File: src/rtl/sap_core_param.sv
// sap_core_param -- parametrised SAP-style accumulator core.
//
// Purpose: fetch/execute core with a DW-bit datapath and a 2**AW word RAM.
// Registers exchange data over an internal one-hot AND-OR bus mux.
// A variable-length T-state sequencer runs each instruction. RAM is loaded
// through the program pins while prog_mode is high.
//
// Ports:
//   fastClk    system clock
//   rst        asynchronous reset, active low
//   clk_en     step enable; core state advances only on enabled edges
//   prog_mode  1 = hold core cleared and accept RAM writes, 0 = run
//   prog_we    RAM write strobe (only while prog_mode=1)
//   prog_addr  RAM program address
//   prog_data  RAM program data
//   out_data   output register
//   out_valid  one-cycle pulse after out_data is loaded
//   halted     core has executed HLT
//   pc_out     program counter
//   carry_flag carry flag (ADD carry / SUB no-borrow)
//   zero_flag  zero flag of last ADD/SUB result
module sap_core_param #(
   parameter int DW = 8,
   parameter int AW = 4
) (
   input  logic          fastClk,
   input  logic          rst,
   input  logic          clk_en,
   input  logic          prog_mode,
   input  logic          prog_we,
   input  logic [AW-1:0] prog_addr,
   input  logic [DW-1:0] prog_data,
   output logic [DW-1:0] out_data,
   output logic          out_valid,
   output logic          halted,
   output logic [AW-1:0] pc_out,
   output logic          carry_flag,
   output logic          zero_flag
);

   localparam logic [3:0] OP_LDA = 4'd1;
   localparam logic [3:0] OP_ADD = 4'd2;
   localparam logic [3:0] OP_SUB = 4'd3;
   localparam logic [3:0] OP_STA = 4'd4;
   localparam logic [3:0] OP_LDI = 4'd5;
   localparam logic [3:0] OP_JMP = 4'd6;
   localparam logic [3:0] OP_JC  = 4'd7;
   localparam logic [3:0] OP_JZ  = 4'd8;
   localparam logic [3:0] OP_OUT = 4'd14;
   localparam logic [3:0] OP_HLT = 4'd15;

   // One-hot bus source indices
   localparam int SEL_PC   = 0;
   localparam int SEL_RAM  = 1;
   localparam int SEL_OPND = 2;
   localparam int SEL_A    = 3;
   localparam int SEL_ALU  = 4;
   localparam int NSRC     = 5;

   typedef enum logic [2:0] {T0, T1, T2, T3, T4} tstate_t;

   logic [DW-1:0] ram [0:(1<<AW)-1];
   logic [DW-1:0] ram_q;

   tstate_t       t_reg, t_next;
   logic [AW-1:0] pc_reg, mar_reg, mar_next;
   logic [DW-1:0] ir_reg, a_reg, b_reg, out_reg;
   logic          out_valid_reg, halted_reg, carry_reg, zero_reg;

   logic [3:0]    opcode;
   logic [NSRC-1:0] bus_sel;
   logic [DW-1:0] bus_src [NSRC];
   logic [DW-1:0] bus_term [NSRC];
   logic [DW-1:0] bus;
   logic [DW:0]   alu;
   logic          advance, mar_load, ram_we;

   function automatic logic uses_mem(input logic [3:0] op);
      return (op == OP_LDA) || (op == OP_ADD) || (op == OP_SUB) || (op == OP_STA);
   endfunction

   // Opcodes 0 and 9..13 finish after fetch
   function automatic logic has_exec(input logic [3:0] op);
      return ((op >= 4'd1) && (op <= 4'd8)) || (op == OP_OUT) || (op == OP_HLT);
   endfunction

   assign advance = clk_en & ~prog_mode & ~halted_reg;
   assign opcode  = ir_reg[DW-1:DW-4];

   // Bus source select: exactly one source per T-state
   always_comb begin
      bus_sel = '0;
      case (t_reg)
         T0:      bus_sel[SEL_PC] = 1'b1;
         T1:      bus_sel[SEL_RAM] = 1'b1;
         T2:      if (opcode == OP_OUT) bus_sel[SEL_A] = 1'b1;
                  else                  bus_sel[SEL_OPND] = 1'b1;
         T3:      if (opcode == OP_STA) bus_sel[SEL_A] = 1'b1;
                  else                  bus_sel[SEL_RAM] = 1'b1;
         T4:      bus_sel[SEL_ALU] = 1'b1;
         default: bus_sel = '0;
      endcase
   end

   assign bus_src[SEL_PC]   = {{(DW-AW){1'b0}}, pc_reg};
   assign bus_src[SEL_RAM]  = ram_q;
   assign bus_src[SEL_OPND] = {{(DW-AW){1'b0}}, ir_reg[AW-1:0]};
   assign bus_src[SEL_A]    = a_reg;
   assign bus_src[SEL_ALU]  = alu[DW-1:0];

   generate
      for (genvar gi = 0; gi < NSRC; gi++) begin : g_bus
         assign bus_term[gi] = bus_src[gi] & {DW{bus_sel[gi]}};
      end
   endgenerate

   always_comb begin
      bus = '0;
      for (int i = 0; i < NSRC; i++) bus = bus | bus_term[i];
   end

   // SUB computes A + ~B + 1 so bit DW reads as "no borrow"
   always_comb begin
      if (opcode == OP_SUB) alu = {1'b0, a_reg} + {1'b0, ~b_reg} + {{DW{1'b0}}, 1'b1};
      else                  alu = {1'b0, a_reg} + {1'b0, b_reg};
   end

   always_comb begin
      t_next = T0;
      case (t_reg)
         T0:      t_next = T1;
         T1:      t_next = has_exec(bus[DW-1:DW-4]) ? T2 : T0;  // bus carries the fetched word
         T2:      t_next = uses_mem(opcode) ? T3 : T0;
         T3:      t_next = ((opcode == OP_ADD) || (opcode == OP_SUB)) ? T4 : T0;
         default: t_next = T0;
      endcase
   end

   // The RAM read is issued with the address MAR is about to take, so the
   // registered read data lines up with MAR in the following state.
   assign mar_load = advance && ((t_reg == T0) || ((t_reg == T2) && uses_mem(opcode)));
   assign mar_next = prog_mode ? '0 : (mar_load ? bus[AW-1:0] : mar_reg);
   assign ram_we   = advance && rst && (t_reg == T3) && (opcode == OP_STA);

   always_ff @(posedge fastClk) begin
      if (prog_mode && prog_we) ram[prog_addr] <= prog_data;
      else if (ram_we)          ram[mar_reg]   <= bus;
      ram_q <= ram[mar_next];
   end

   always_ff @(posedge fastClk or negedge rst) begin
      if (!rst) begin
         t_reg         <= T0;
         pc_reg        <= '0;
         mar_reg       <= '0;
         ir_reg        <= '0;
         a_reg         <= '0;
         b_reg         <= '0;
         out_reg       <= '0;
         out_valid_reg <= 1'b0;
         halted_reg    <= 1'b0;
         carry_reg     <= 1'b0;
         zero_reg      <= 1'b0;
      end else begin
         out_valid_reg <= 1'b0;
         mar_reg       <= mar_next;
         if (prog_mode) begin
            t_reg      <= T0;
            pc_reg     <= '0;
            ir_reg     <= '0;
            a_reg      <= '0;
            b_reg      <= '0;
            out_reg    <= '0;
            halted_reg <= 1'b0;
            carry_reg  <= 1'b0;
            zero_reg   <= 1'b0;
         end else if (advance) begin
            t_reg <= t_next;
            case (t_reg)
               T1: begin
                  ir_reg <= bus;
                  pc_reg <= pc_reg + AW'(1);
               end
               T2: begin
                  case (opcode)
                     OP_LDI:  a_reg <= bus;
                     OP_JMP:  pc_reg <= bus[AW-1:0];
                     OP_JC:   if (carry_reg) pc_reg <= bus[AW-1:0];
                     OP_JZ:   if (zero_reg)  pc_reg <= bus[AW-1:0];
                     OP_OUT: begin
                        out_reg       <= bus;
                        out_valid_reg <= 1'b1;
                     end
                     OP_HLT:  halted_reg <= 1'b1;
                     default: ;
                  endcase
               end
               T3: begin
                  if (opcode == OP_LDA) a_reg <= bus;
                  else if ((opcode == OP_ADD) || (opcode == OP_SUB)) b_reg <= bus;
               end
               T4: begin
                  a_reg     <= bus;
                  carry_reg <= alu[DW];
                  zero_reg  <= (alu[DW-1:0] == '0);
               end
               default: ;
            endcase
         end
      end
   end

   assign out_data   = out_reg;
   assign out_valid  = out_valid_reg;
   assign halted     = halted_reg;
   assign pc_out     = pc_reg;
   assign carry_flag = carry_reg;
   assign zero_flag  = zero_reg;

endmodule

File: config.mk
export PLATFORM = asap7
export DESIGN_NAME = sap_core_param
export DESIGN_NICKNAME = d
export VERILOG_FILES = /design/src/rtl/sap_core_param.sv
export SDC_FILE = /design/constraint.sdc
export NUM_CORES = 1
export LEC_CHECK = 0
export ABC_CLOCK_PERIOD_IN_PS = 705
export BUFFER_PORTS_ARGS = -buffer_cell BUFx4_ASAP7_75t_R
export CORE_MARGIN = 1
export CORE_UTILIZATION = 65
export CORNER = TC
export CTS_CLUSTER_DIAMETER = 30
export CTS_CLUSTER_SIZE = 14
export DETAILED_ROUTE_END_ITERATION = 7
export HOLD_SLACK_MARGIN = 3.0
export PLACE_DENSITY = 0.82
export SYNTH_ARGS = -nofsm -noshare
export SYNTH_HDL_FRONTEND = slang
export SYNTH_SLANG_ARGS = --single-unit
File: constraint.sdc
# times in ps, capacitances in fF
create_clock -name fastClk -period 705 [get_ports fastClk]
set_clock_uncertainty 15 [all_clocks]
set_input_delay 0 -clock fastClk [delete_from_list [all_inputs] [get_ports fastClk]]
set_output_delay 0 -clock fastClk [all_outputs]
set_load 1 [all_outputs]
# [Word level (Yosys, flattened, before mapping)]
# Memory sizes are Yosys's and may differ from the RTL's. A register that Yosys moved wholly into a read port is not among the register bits.
# Cells that the tools add are included.
[totals] register_bits=47 latch_bits=0 ramBits=128 romBits=0 in_bits=17 output_inout_bits=16 elab_cells=150 n_memories=1
[classes] addsub=4 multipliers=0 n_div=0 order_cmp=2 n_eq_ne=22 shifts=0 n_mux=62 n_bitwise=14 n_reduce_logical=34
[memory_table] memory="ram" words=16 width=8 rd=1 rd_ports_with_merged_regs=1 wr=1 line="62" source="logic [DW-1:0] ram [0:(1<<AW)-1];"
[ops] cell="$mux 8" n=17
[ops] cell="$or 8x8->8" n=4
[ops] cell="$mux 4" n=7
[ops] cell="$mux 1" n=26
[ops] cell="$and 8x8->8" n=3
[ops] cell="$pmux 8 s3" n=1
[ops] cell="$eq 4x4->1 const B" n=5
[ops] cell="$add 8x8->9" n=2
[ops] cell="$and 4x8->8" n=2
[ops] cell="$eq 4x3->1 const B" n=4
[ops] cell="$reduce_bool 2->1" n=8
[ops] cell="$pmux 3 s4" n=1
[ops] cell="$pmux 4 s3" n=1
[ops] cell="$add 9x1->9 const B" n=1
[ops] cell="$mux 3" n=3
[ops] cell="$mux 9" n=1
[ops] cell="$eq 4x2->1 const B" n=2
[ops] cell="$logic_not 8->1" n=1
[ops] cell="$ne 4x4->1 const B" n=2
[ops] cell="$not 8->8" n=1
[ops] cell="$pmux 4 s2" n=1
[ops] cell="$reduce_and 4->1" n=2
[ops] cell="$reduce_or 8->1" n=1
[ops] cell="$logic_and 1x1->1" n=7
[ops] cell="other kinds (21)" n=35

# [Longest topological paths before layout]
# Gate-level depths: netlist of the first run.
[depth] depth_word=16 depth_mapped=15 ltp_nobuf=12

# [Worst setup path after synthesis of the first run]
# Ideal clock, no wire load.
[synth_path] path_kind="reg2reg" start="register b_reg[1]" end="register ram_q[6], read port of ram" setup_time_ps=20.0 t_arrival_ps=446.8 required_time_ps=670.0 slack_ps=223.2 stages_incl_launch_ff=15 n_path_buf=2 synth_period_minus_slack_ps=481.8 cell_sequence="DFFASRHQNx1 INVx1 FAx1 INVx1 AOI21x1 OA33x2 OA211x2 BUFx3 OA21x2 INVx2 BUFx4f AO211x2 OA211x2 AOI211x1 AO31x2"
[synth_via] elab_chain_len=8 word_cells_on_any_way=9 cone_classes="add/sub: 3; mux: 3; bitwise: 3"
[synth_rtl] item="start: declaration" line="67" source="logic [DW-1:0] ir_reg, a_reg, b_reg, out_reg;"
[synth_rtl] item="start signal: assignment" line="200" source="else if ((opcode == OP_ADD) || (opcode == OP_SUB)) b_reg <= bus;"
[synth_rtl] item="$not 8->8" line="124" source="if (opcode == OP_SUB) alu = {1'b0, a_reg} + {1'b0, ~b_reg} + {{DW{1'b0}}, 1'b1};"
[synth_rtl] item="$add 8x8->9" line="124"
[synth_rtl] item="$add 9x1->9" line="124"
[synth_rtl] item="$mux 9 *" line="124"
[synth_rtl] item="$and 8x8->8 *" line="113" source="assign bus_term[gi] = bus_src[gi] & {DW{bus_sel[gi]}};"
[synth_rtl] item="$or 8x8->8 *" line="119" source="for (int i = 0; i < NSRC; i++) bus = bus | bus_term[i];"
[synth_rtl] item="$mux 4 * (2 in series)" line="142" source="assign mar_next = prog_mode ? '0 : (mar_load ? bus[AW-1:0] : mar_reg);"
[synth_rtl] item="end: declaration" line="63" source="logic [DW-1:0] ram_q;"
# Every way passes the cells marked *; elsewhere a longest branch is shown, timed or not.
# A chain may end at the register's enable or synchronous reset.

# [Worst setup path after layout of the first run]
[layout_path] start="register t_reg[2]" end="register ram_q[7], read port of ram"
[layout_via] elab_chain_len=9 word_cells_on_any_way=24 cone_classes="eq/ne: 4; mux: 7; bitwise: 9; reduce/logical: 4"
[layout_rtl] item="start: declaration" line="65" source="tstate_t t_reg, t_next;"
[layout_rtl] item="start signal: assignment" line="178" source="t_reg <= t_next;"
[layout_rtl] item="$eq 3x2->1 (tied with other cells)" line="93" source="case (t_reg)"
[layout_rtl] item="$pmux 1 s2 or $mux 1 (tied branches)" line="93"
[layout_rtl] item="$and 8x8->8 or $and 4x8->8 (tied branches)" line="113"
[layout_rtl] item="$or 8x8->8 (4 in series)" line="119"
[layout_rtl] item="$mux 4 * (2 in series)" line="142"
# Marks and branches as above.

==> metrics.txt, run 1 <==
main combinational cell family by area after synthesis compound AO/OA/AOI/OAI gates; drt pass-1 iters 4; Port Buffers 32; Req. time, crit path 768 ps; maximum VDD drop 2.842 mV; clock latency on the worst-skew pair 87 ps; setup TNS 0 ps; antenna cells 0; Slew @ Worst Pin 243.6 ps; number of clock sinks 183; Hold Crit Class in -> reg; Total Routed Length 3.348 mm; Tmin final 622.9 ps; Worst Hold Depth 5; leakage 0.1327 uW; Seq cells post-synth 183; post-detailed-route wirelength per cell 2.556 um; Max Buffers Root-to-Sink 2; Final Cycle Share 88.36%; Via density 8.350; Final Max Tran Viols 0; max cap viols 0; CTS Root Cell BUFx4; Setup CP Type reg -> reg; # IOs 33; initial core utilization 66.25%; post-synthesis cell area 153.1 um^2; GRT Total Usage 13.27%; P&R area growth vs syn 5.600%; Hold Slack 4.713 ps; FF-to-FF path depth 10; pwr dens 5880 nW/um^2; Tot Pwr 950.6 uW; Syn Inst Count 1161; final setup fails 0; Slew headroom 23.86%; nets 1204; RSZ-0062 raised after global routing no; FMAX 1.605 GHz; crit path max-delay cell type INVx2; most frequent cells in the layout 170 x NAND2x1, 136 x DFFHQNx1, 135 x OA21x2; CTS tree done; Post-CTS Resized 0; flop-to-flop setup slack 82 ps; site row count 56; share of layout cells above drive strength 1 33.81%; syn avg cell area 0.1319 um^2; Core Area 231.1 um^2; final worst setup slack 82.06 ps; yosys warns 1; Top Family by Delay on Critical Path compound AO/OA/AOI/OAI gates; crit-path cells INVx2 -> OR3x1 -> OA33x2 -> OA211x2 -> OA21x2 -> INVx2 -> AO211x2 -> OA211x2 -> AOI211x1 -> AO31x2; Worst setup SP type register; share of the yosys chip area belonging to registers 37.54%; largest stage delay on the critical path 96 ps; grt ovf 0; H-tree depth 4; RePlAce Congestion 0.6092; most common cell after layout, fill and taps aside NAND2x1; die height 17.35 um; compound-gate portion of the synthesized area 32.66%; dpl hpwl 2.266 mm; post-synthesis adder-cell area fraction 1.381%; total vias in the final route 10939; first-pass GRT wire length 5.119 mm; Synth cell types 43; Die Area 300.9 um^2; post-synthesis simple-gate area fraction 19.12%; Die Width 17.35 um; Worst Path Arrival 686 ps; largest net degree at the start of global routing 98; dominant synthesized flop cell DFFHQNx1; Crit. End Element register; CP max FO 41; status completed; xor/xnor share of the synthesized area 1.676%; vias in the first global route 9378; cell depth of the worst setup path 10; max FFs per register 128; cts bufs inserted 17; clk slew on worst S/H paths 21 ps; asr flop ratio synth 25.68%; Place WS 108.0 ps; Hold Vio Cnt, Final 0; 1st-iter DRT viols 312; DRC errors left 0; Fill cells 1196; Buf/Inv on CP 2; Post-DRT Antenna Nets 0; Top reg by flops ram
[cell families after synthesis]
group                    after synthesis
flip-flops                           183
buffers and inverters                188
AO/OA/AOI/OAI                        428
XOR/XNOR                              16
other                                  1
adder cells (fa/ha/maj)               15
AND/OR/NAND/NOR                      330
[worst reg2reg max path, stage by stage (launching register included)]
cell         delay (ps)
DFFASRHQNx1          95
INVx2                33
OR3x1                71
OA33x2               57
OA211x2              48
OA21x2               59
INVx2               105
AO211x2              64
OA211x2              28
AOI211x1             13
AO31x2               29
[cell usage after synthesis (10+ instances only)]
cell         count  share of area [%]
AOI21x1         19                1.4
DFFASRHQNx1     47                 12
OR3x1           38                2.2
NOR2x1          42                2.4
OA21x2         135                9.0
XNOR2x2         10                1.0
DFFHQNx1       136                 26
AO211x2         12                1.8
BUFx2           73                3.5
INVx1           92                2.6
OAI21x1         12               0.91
AOI211x1        18                2.1
BUFx3           13               0.74
MAJx2           13                1.1
OR2x2           13               0.74
NAND2x1        170                9.7
OA211x2         80                6.1
AND3x1          28                1.6
AO21x1          95                5.4
AND2x2          23                1.3
AO32x1          11               0.84
[routing by layer]
metal | vias to the layer above | GRT usage [%] | part of all wire [%] | wire length [um]
M7 | - | 0 | 0.090 | 3
M6 | 2 | 0 | 0 | 0
M5 | 2 | 1.987 | 1.5 | 49
M4 | 51 | 2.763 | 11 | 357
M3 | 769 | 28.73 | 53 | 1767
M2 | 6078 | 30.80 | 35 | 1170
M1 | 4037 | - | - | -
[metrics by stage]
step                std cells  instance area, um^2  util [%]
floorplan                1207                155.1         -
global placement         1264                154.8     66.98
detailed placement       1264                154.8     66.98
CTS                      1309                161.6     69.93
global route             1310                161.7     69.96
finish                   1310                161.7     69.96
[final cells by class]
cell class / instances / area (um^2) / area share [%]
Tap cell: 112 / 3.266 / 2.020
Inverter: 96 / 4.257 / 2.633
Tie cell: 47 / 2.056 / 1.272
Sequential cell: 183 / 57.47 / 35.55
Clock inverter: 13 / 2.362 / 1.461
Multi-Input combinational cell: 789 / 83.95 / 51.93
Timing Repair Buffer: 51 / 4.782 / 2.958
Clock buffer: 19 / 3.514 / 2.174
[timing repair]
action,CTS,global route
endpoints found under the hold margin,81,1
hold buffers,13,1
setup endpoints to repair,0,0
setup buffers,0,0
[final timing paths]
| kind | from | end |
|---|---|---|
| setup / recovery | t_reg[2] | ram_q[7] |
| hold / removal | prog_mode | out_data[7] |
| setup reg to reg | t_reg[2] | ram_q[7] |
| hold reg to reg | ram[10][1] | ram[10][1] |
| max in group asynchronous | rst | pc_out[0] |
| min in group asynchronous | rst | b_reg[6] |
[power breakdown]
| part | internal [uW] | leakage, uW | switching, uW |
|---|---|---|---|
| clock | 113 | 0.00685 | 128 |
| combinational | 154 | 0.0883 | 141 |
| sequential | 368 | 0.0375 | 46.3 |
| total | 635 | 0.133 | 315 |
(Power assumes the default switching activity.)
==> run 2: changes to the inputs <==
--- a/config.mk
+++ b/config.mk
@@ -5,6 +5,7 @@
 export SDC_FILE = /design/constraint.sdc
 export NUM_CORES = 1
 export LEC_CHECK = 0
+export ABC_AREA = 1
 export ABC_CLOCK_PERIOD_IN_PS = 705
 export BUFFER_PORTS_ARGS = -buffer_cell BUFx4_ASAP7_75t_R
 export CORE_MARGIN = 1
==> metrics.txt, run 2 <==
Post-CTS Resized 0; initial core utilization 65.78%; vias in the first global route 10146; Max Buffers Root-to-Sink 2; post-synthesis simple-gate area fraction 18.96%; CP max FO 66; antenna cells 0; most frequent cells in the layout 223 x OAI21x1, 180 x AO21x1, 136 x DFFHQNx1; Die Area 326.9 um^2; share of the yosys chip area belonging to registers 34.20%; post-synthesis adder-cell area fraction 0.3991%; H-tree depth 4; RR Endpoint ram_q[2]; failing checks slew limit; Top reg by flops ram; Final Cycle Share 82.98%; largest net degree at the start of global routing 67; most frequent CP cell AOI21x1; total vias in the final route 11418; maximum VDD drop 3.427 mV; Port Buffers 32; FMAX 1.709 GHz; Hold Slack 2.779 ps; Req. time, crit path 768 ps; Die Width 18.08 um; Via density 8.191; number of clock sinks 183; DRC errors left 0; nets 1282; syn avg cell area 0.1356 um^2; Post-DRT Antenna Nets 0; P&R area growth vs syn 5.630%; FF-to-FF path depth 12; main combinational cell family by area after synthesis compound AO/OA/AOI/OAI gates; Synth cell types 44; xor/xnor share of the synthesized area 1.527%; most numerous cell in the Yosys netlist OAI21x1; clock latency on the worst-skew pair 90 ps; dpl hpwl 2.287 mm; post-synthesis cell area 168.1 um^2; area share of the largest cell type after synthesis 23.60%; post-detailed-route wirelength per cell 2.458 um; most common cell after layout, fill and taps aside OAI21x1; Fill cells 1276; Hold Crit Class in -> async; first-pass GRT wire length 5.434 mm; Hold Vio Cnt, Final 0; max cap viols 0; compound-gate portion of the synthesized area 36.64%; Worst Path Arrival 648 ps; crit-path cells INVx1 -> AND3x1 -> INVx2 -> NOR2x1 -> AOI21x1 -> AOI21x1 -> BUFx6f -> NOR3x1 -> OAI21x1 -> AOI21x1 -> OAI21x1 -> NAND2x2; site row count 59; Critical path origin t_reg[2]; Slew headroom -13.54%; Worst setup SP type register; final setup fails 0; Synth area leader DFFHQNx1; die height 18.08 um; max FFs per register 128; dominant synthesized flop cell DFFHQNx1; crit path max-delay cell type DFFASRHQNx1; Final Max Tran Viols 42; reg2reg start t_reg[2]; Synth area leaders DFFHQNx1 24%, OAI21x1 15%, DFFASRHQNx1 11%, AO21x1 9.4%, AOI21x1 8.6%; Syn Inst Count 1239; synth cell count leaders 223 x OAI21x1, 180 x AO21x1, 136 x DFFHQNx1; 1st-iter DRT viols 275; Slew @ Worst Pin 363.3 ps; cts bufs inserted 17; RSZ-0062 raised after global routing no; share of layout cells above drive strength 1 15.44%; CTS tree done; GRT Total Usage 12.97%; clk slew on worst S/H paths 25 ps; Seq cells post-synth 183; Tmin final 585.0 ps; grt ovf 0; yosys warns 1; RePlAce Congestion 0.6070; status finished, violations left; drt pass-1 iters 6; Crit. End Element register; asr flop ratio synth 25.68%; setup TNS 0 ps; flop-to-flop setup slack 120 ps; leakage 0.1343 uW; largest stage delay on the critical path 80 ps; pwr dens 6182 nW/um^2; Setup CP Type reg -> reg; CTS Root Cell BUFx4; # IOs 33; Core Area 255.5 um^2; Total Routed Length 3.427 mm
## run 2: cell types whose count changed in the layout (fill, tap and decap cells not counted), sizes merged, moves of 15 or more
| cell | before | now |
|---|---|---|
| OAI21 | 12 | 223 |
| OR3 | 38 | 3 |
| OA21 | 135 | 12 |
| AO21 | 95 | 181 |
| NAND2 | 170 | 74 |
| OA211 | 80 | 1 |
| AND3 | 28 | 13 |
| NOR3 | 2 | 66 |
| AOI21 | 19 | 124 |
| AOI211 | 18 | 1 |
| NOR2 | 42 | 87 |
## run 2: worst max path at each step
| stage | endpoint | cells after the start | slack (ps) |
|---|---|---|---|
| 2_1_floorplan | ram_q[5] | 15 | 264 |
| 3_3_place_gp | ram[6][7] | 10 | 171 |
| 3_5_place_dp | ram[0][2] | 10 | 165 |
| 4_1_cts | ram[14][1] | 9 | 151 |
| 5_1_grt | ram[12][4] | 9 | 122 |
| 6_report | ram_q[2] | 12 | 120 |
## run 2: where the power goes
part,switching [uW],leakage (uW),internal (uW)
Combinational,204,0.0875,161
Sequential,60.7,0.0381,385
Clock,147,0.00874,139
Total,412,0.134,685
## run 2: stage by stage
step                      setup slack, ps  utilization (%)  area [um^2]  std cells  power (uW)
after floorplan                     264.2                -        170.1       1285       783.7
after global placement              171.2            65.91        168.4       1345       810.3
after detailed placement            165.3            66.04        168.7       1347       816.1
after CTS                           151.2            69.49        177.5       1394        1095
after global routing                121.7            69.49        177.5       1394        1126
final                               120.0            69.49        177.5       1394        1098
## run 2: final cells by class
cell class | count | area (um^2) | area share [%]
multi-input cells | 863 | 96.67 | 54.45
flip-flops and latches | 183 | 57.47 | 32.38
repair buffers | 57 | 5.642 | 3.178
inverters | 94 | 4.549 | 2.562
clock buffers | 20 | 4.126 | 2.324
clock inverters | 12 | 3.572 | 2.012
well taps | 118 | 3.441 | 1.938
tie cells | 47 | 2.056 | 1.158
## run 2: per-layer routing
metal / part of all wire (%) / wire [um] / track usage [%] / vias to the layer above
M7: 0 / 0 / 0 / -
M6: 0 / 0 / 0 / 0
M5: 1.1 / 39 / 1.793 / 0
M4: 13 / 448 / 2.361 / 50
M3: 48 / 1642 / 25.11 / 791
M2: 38 / 1297 / 34.16 / 6352
M1: - / - / - / 4225
## run 2: repair_timing
| action | CTS | global route |
|---|---|---|
| hold buffers | 15 | 0 |
| endpoints found under the hold margin | 105 | 0 |
| setup buffers | 0 | 0 |
## run 2: worst max-delay path, delay by kind of cell (launching register included)
kind	cells	cell delay, ps
and+or+nand+nor	4	147
AOI/OAI and AO/OA	5	112
buffers and inverters	3	109
DFF	1	80
## run 2: cell families (layout without fill, tap and decap cells)
kind of cell	count (synthesis)	after routing
AOI/OAI and AO/OA	569	569
DFF	183	183
other	1	47
adders and majority gates	4	4
buffers and inverters	192	183
xor gates and xnor gates	16	16
and+or+nand+nor	274	274
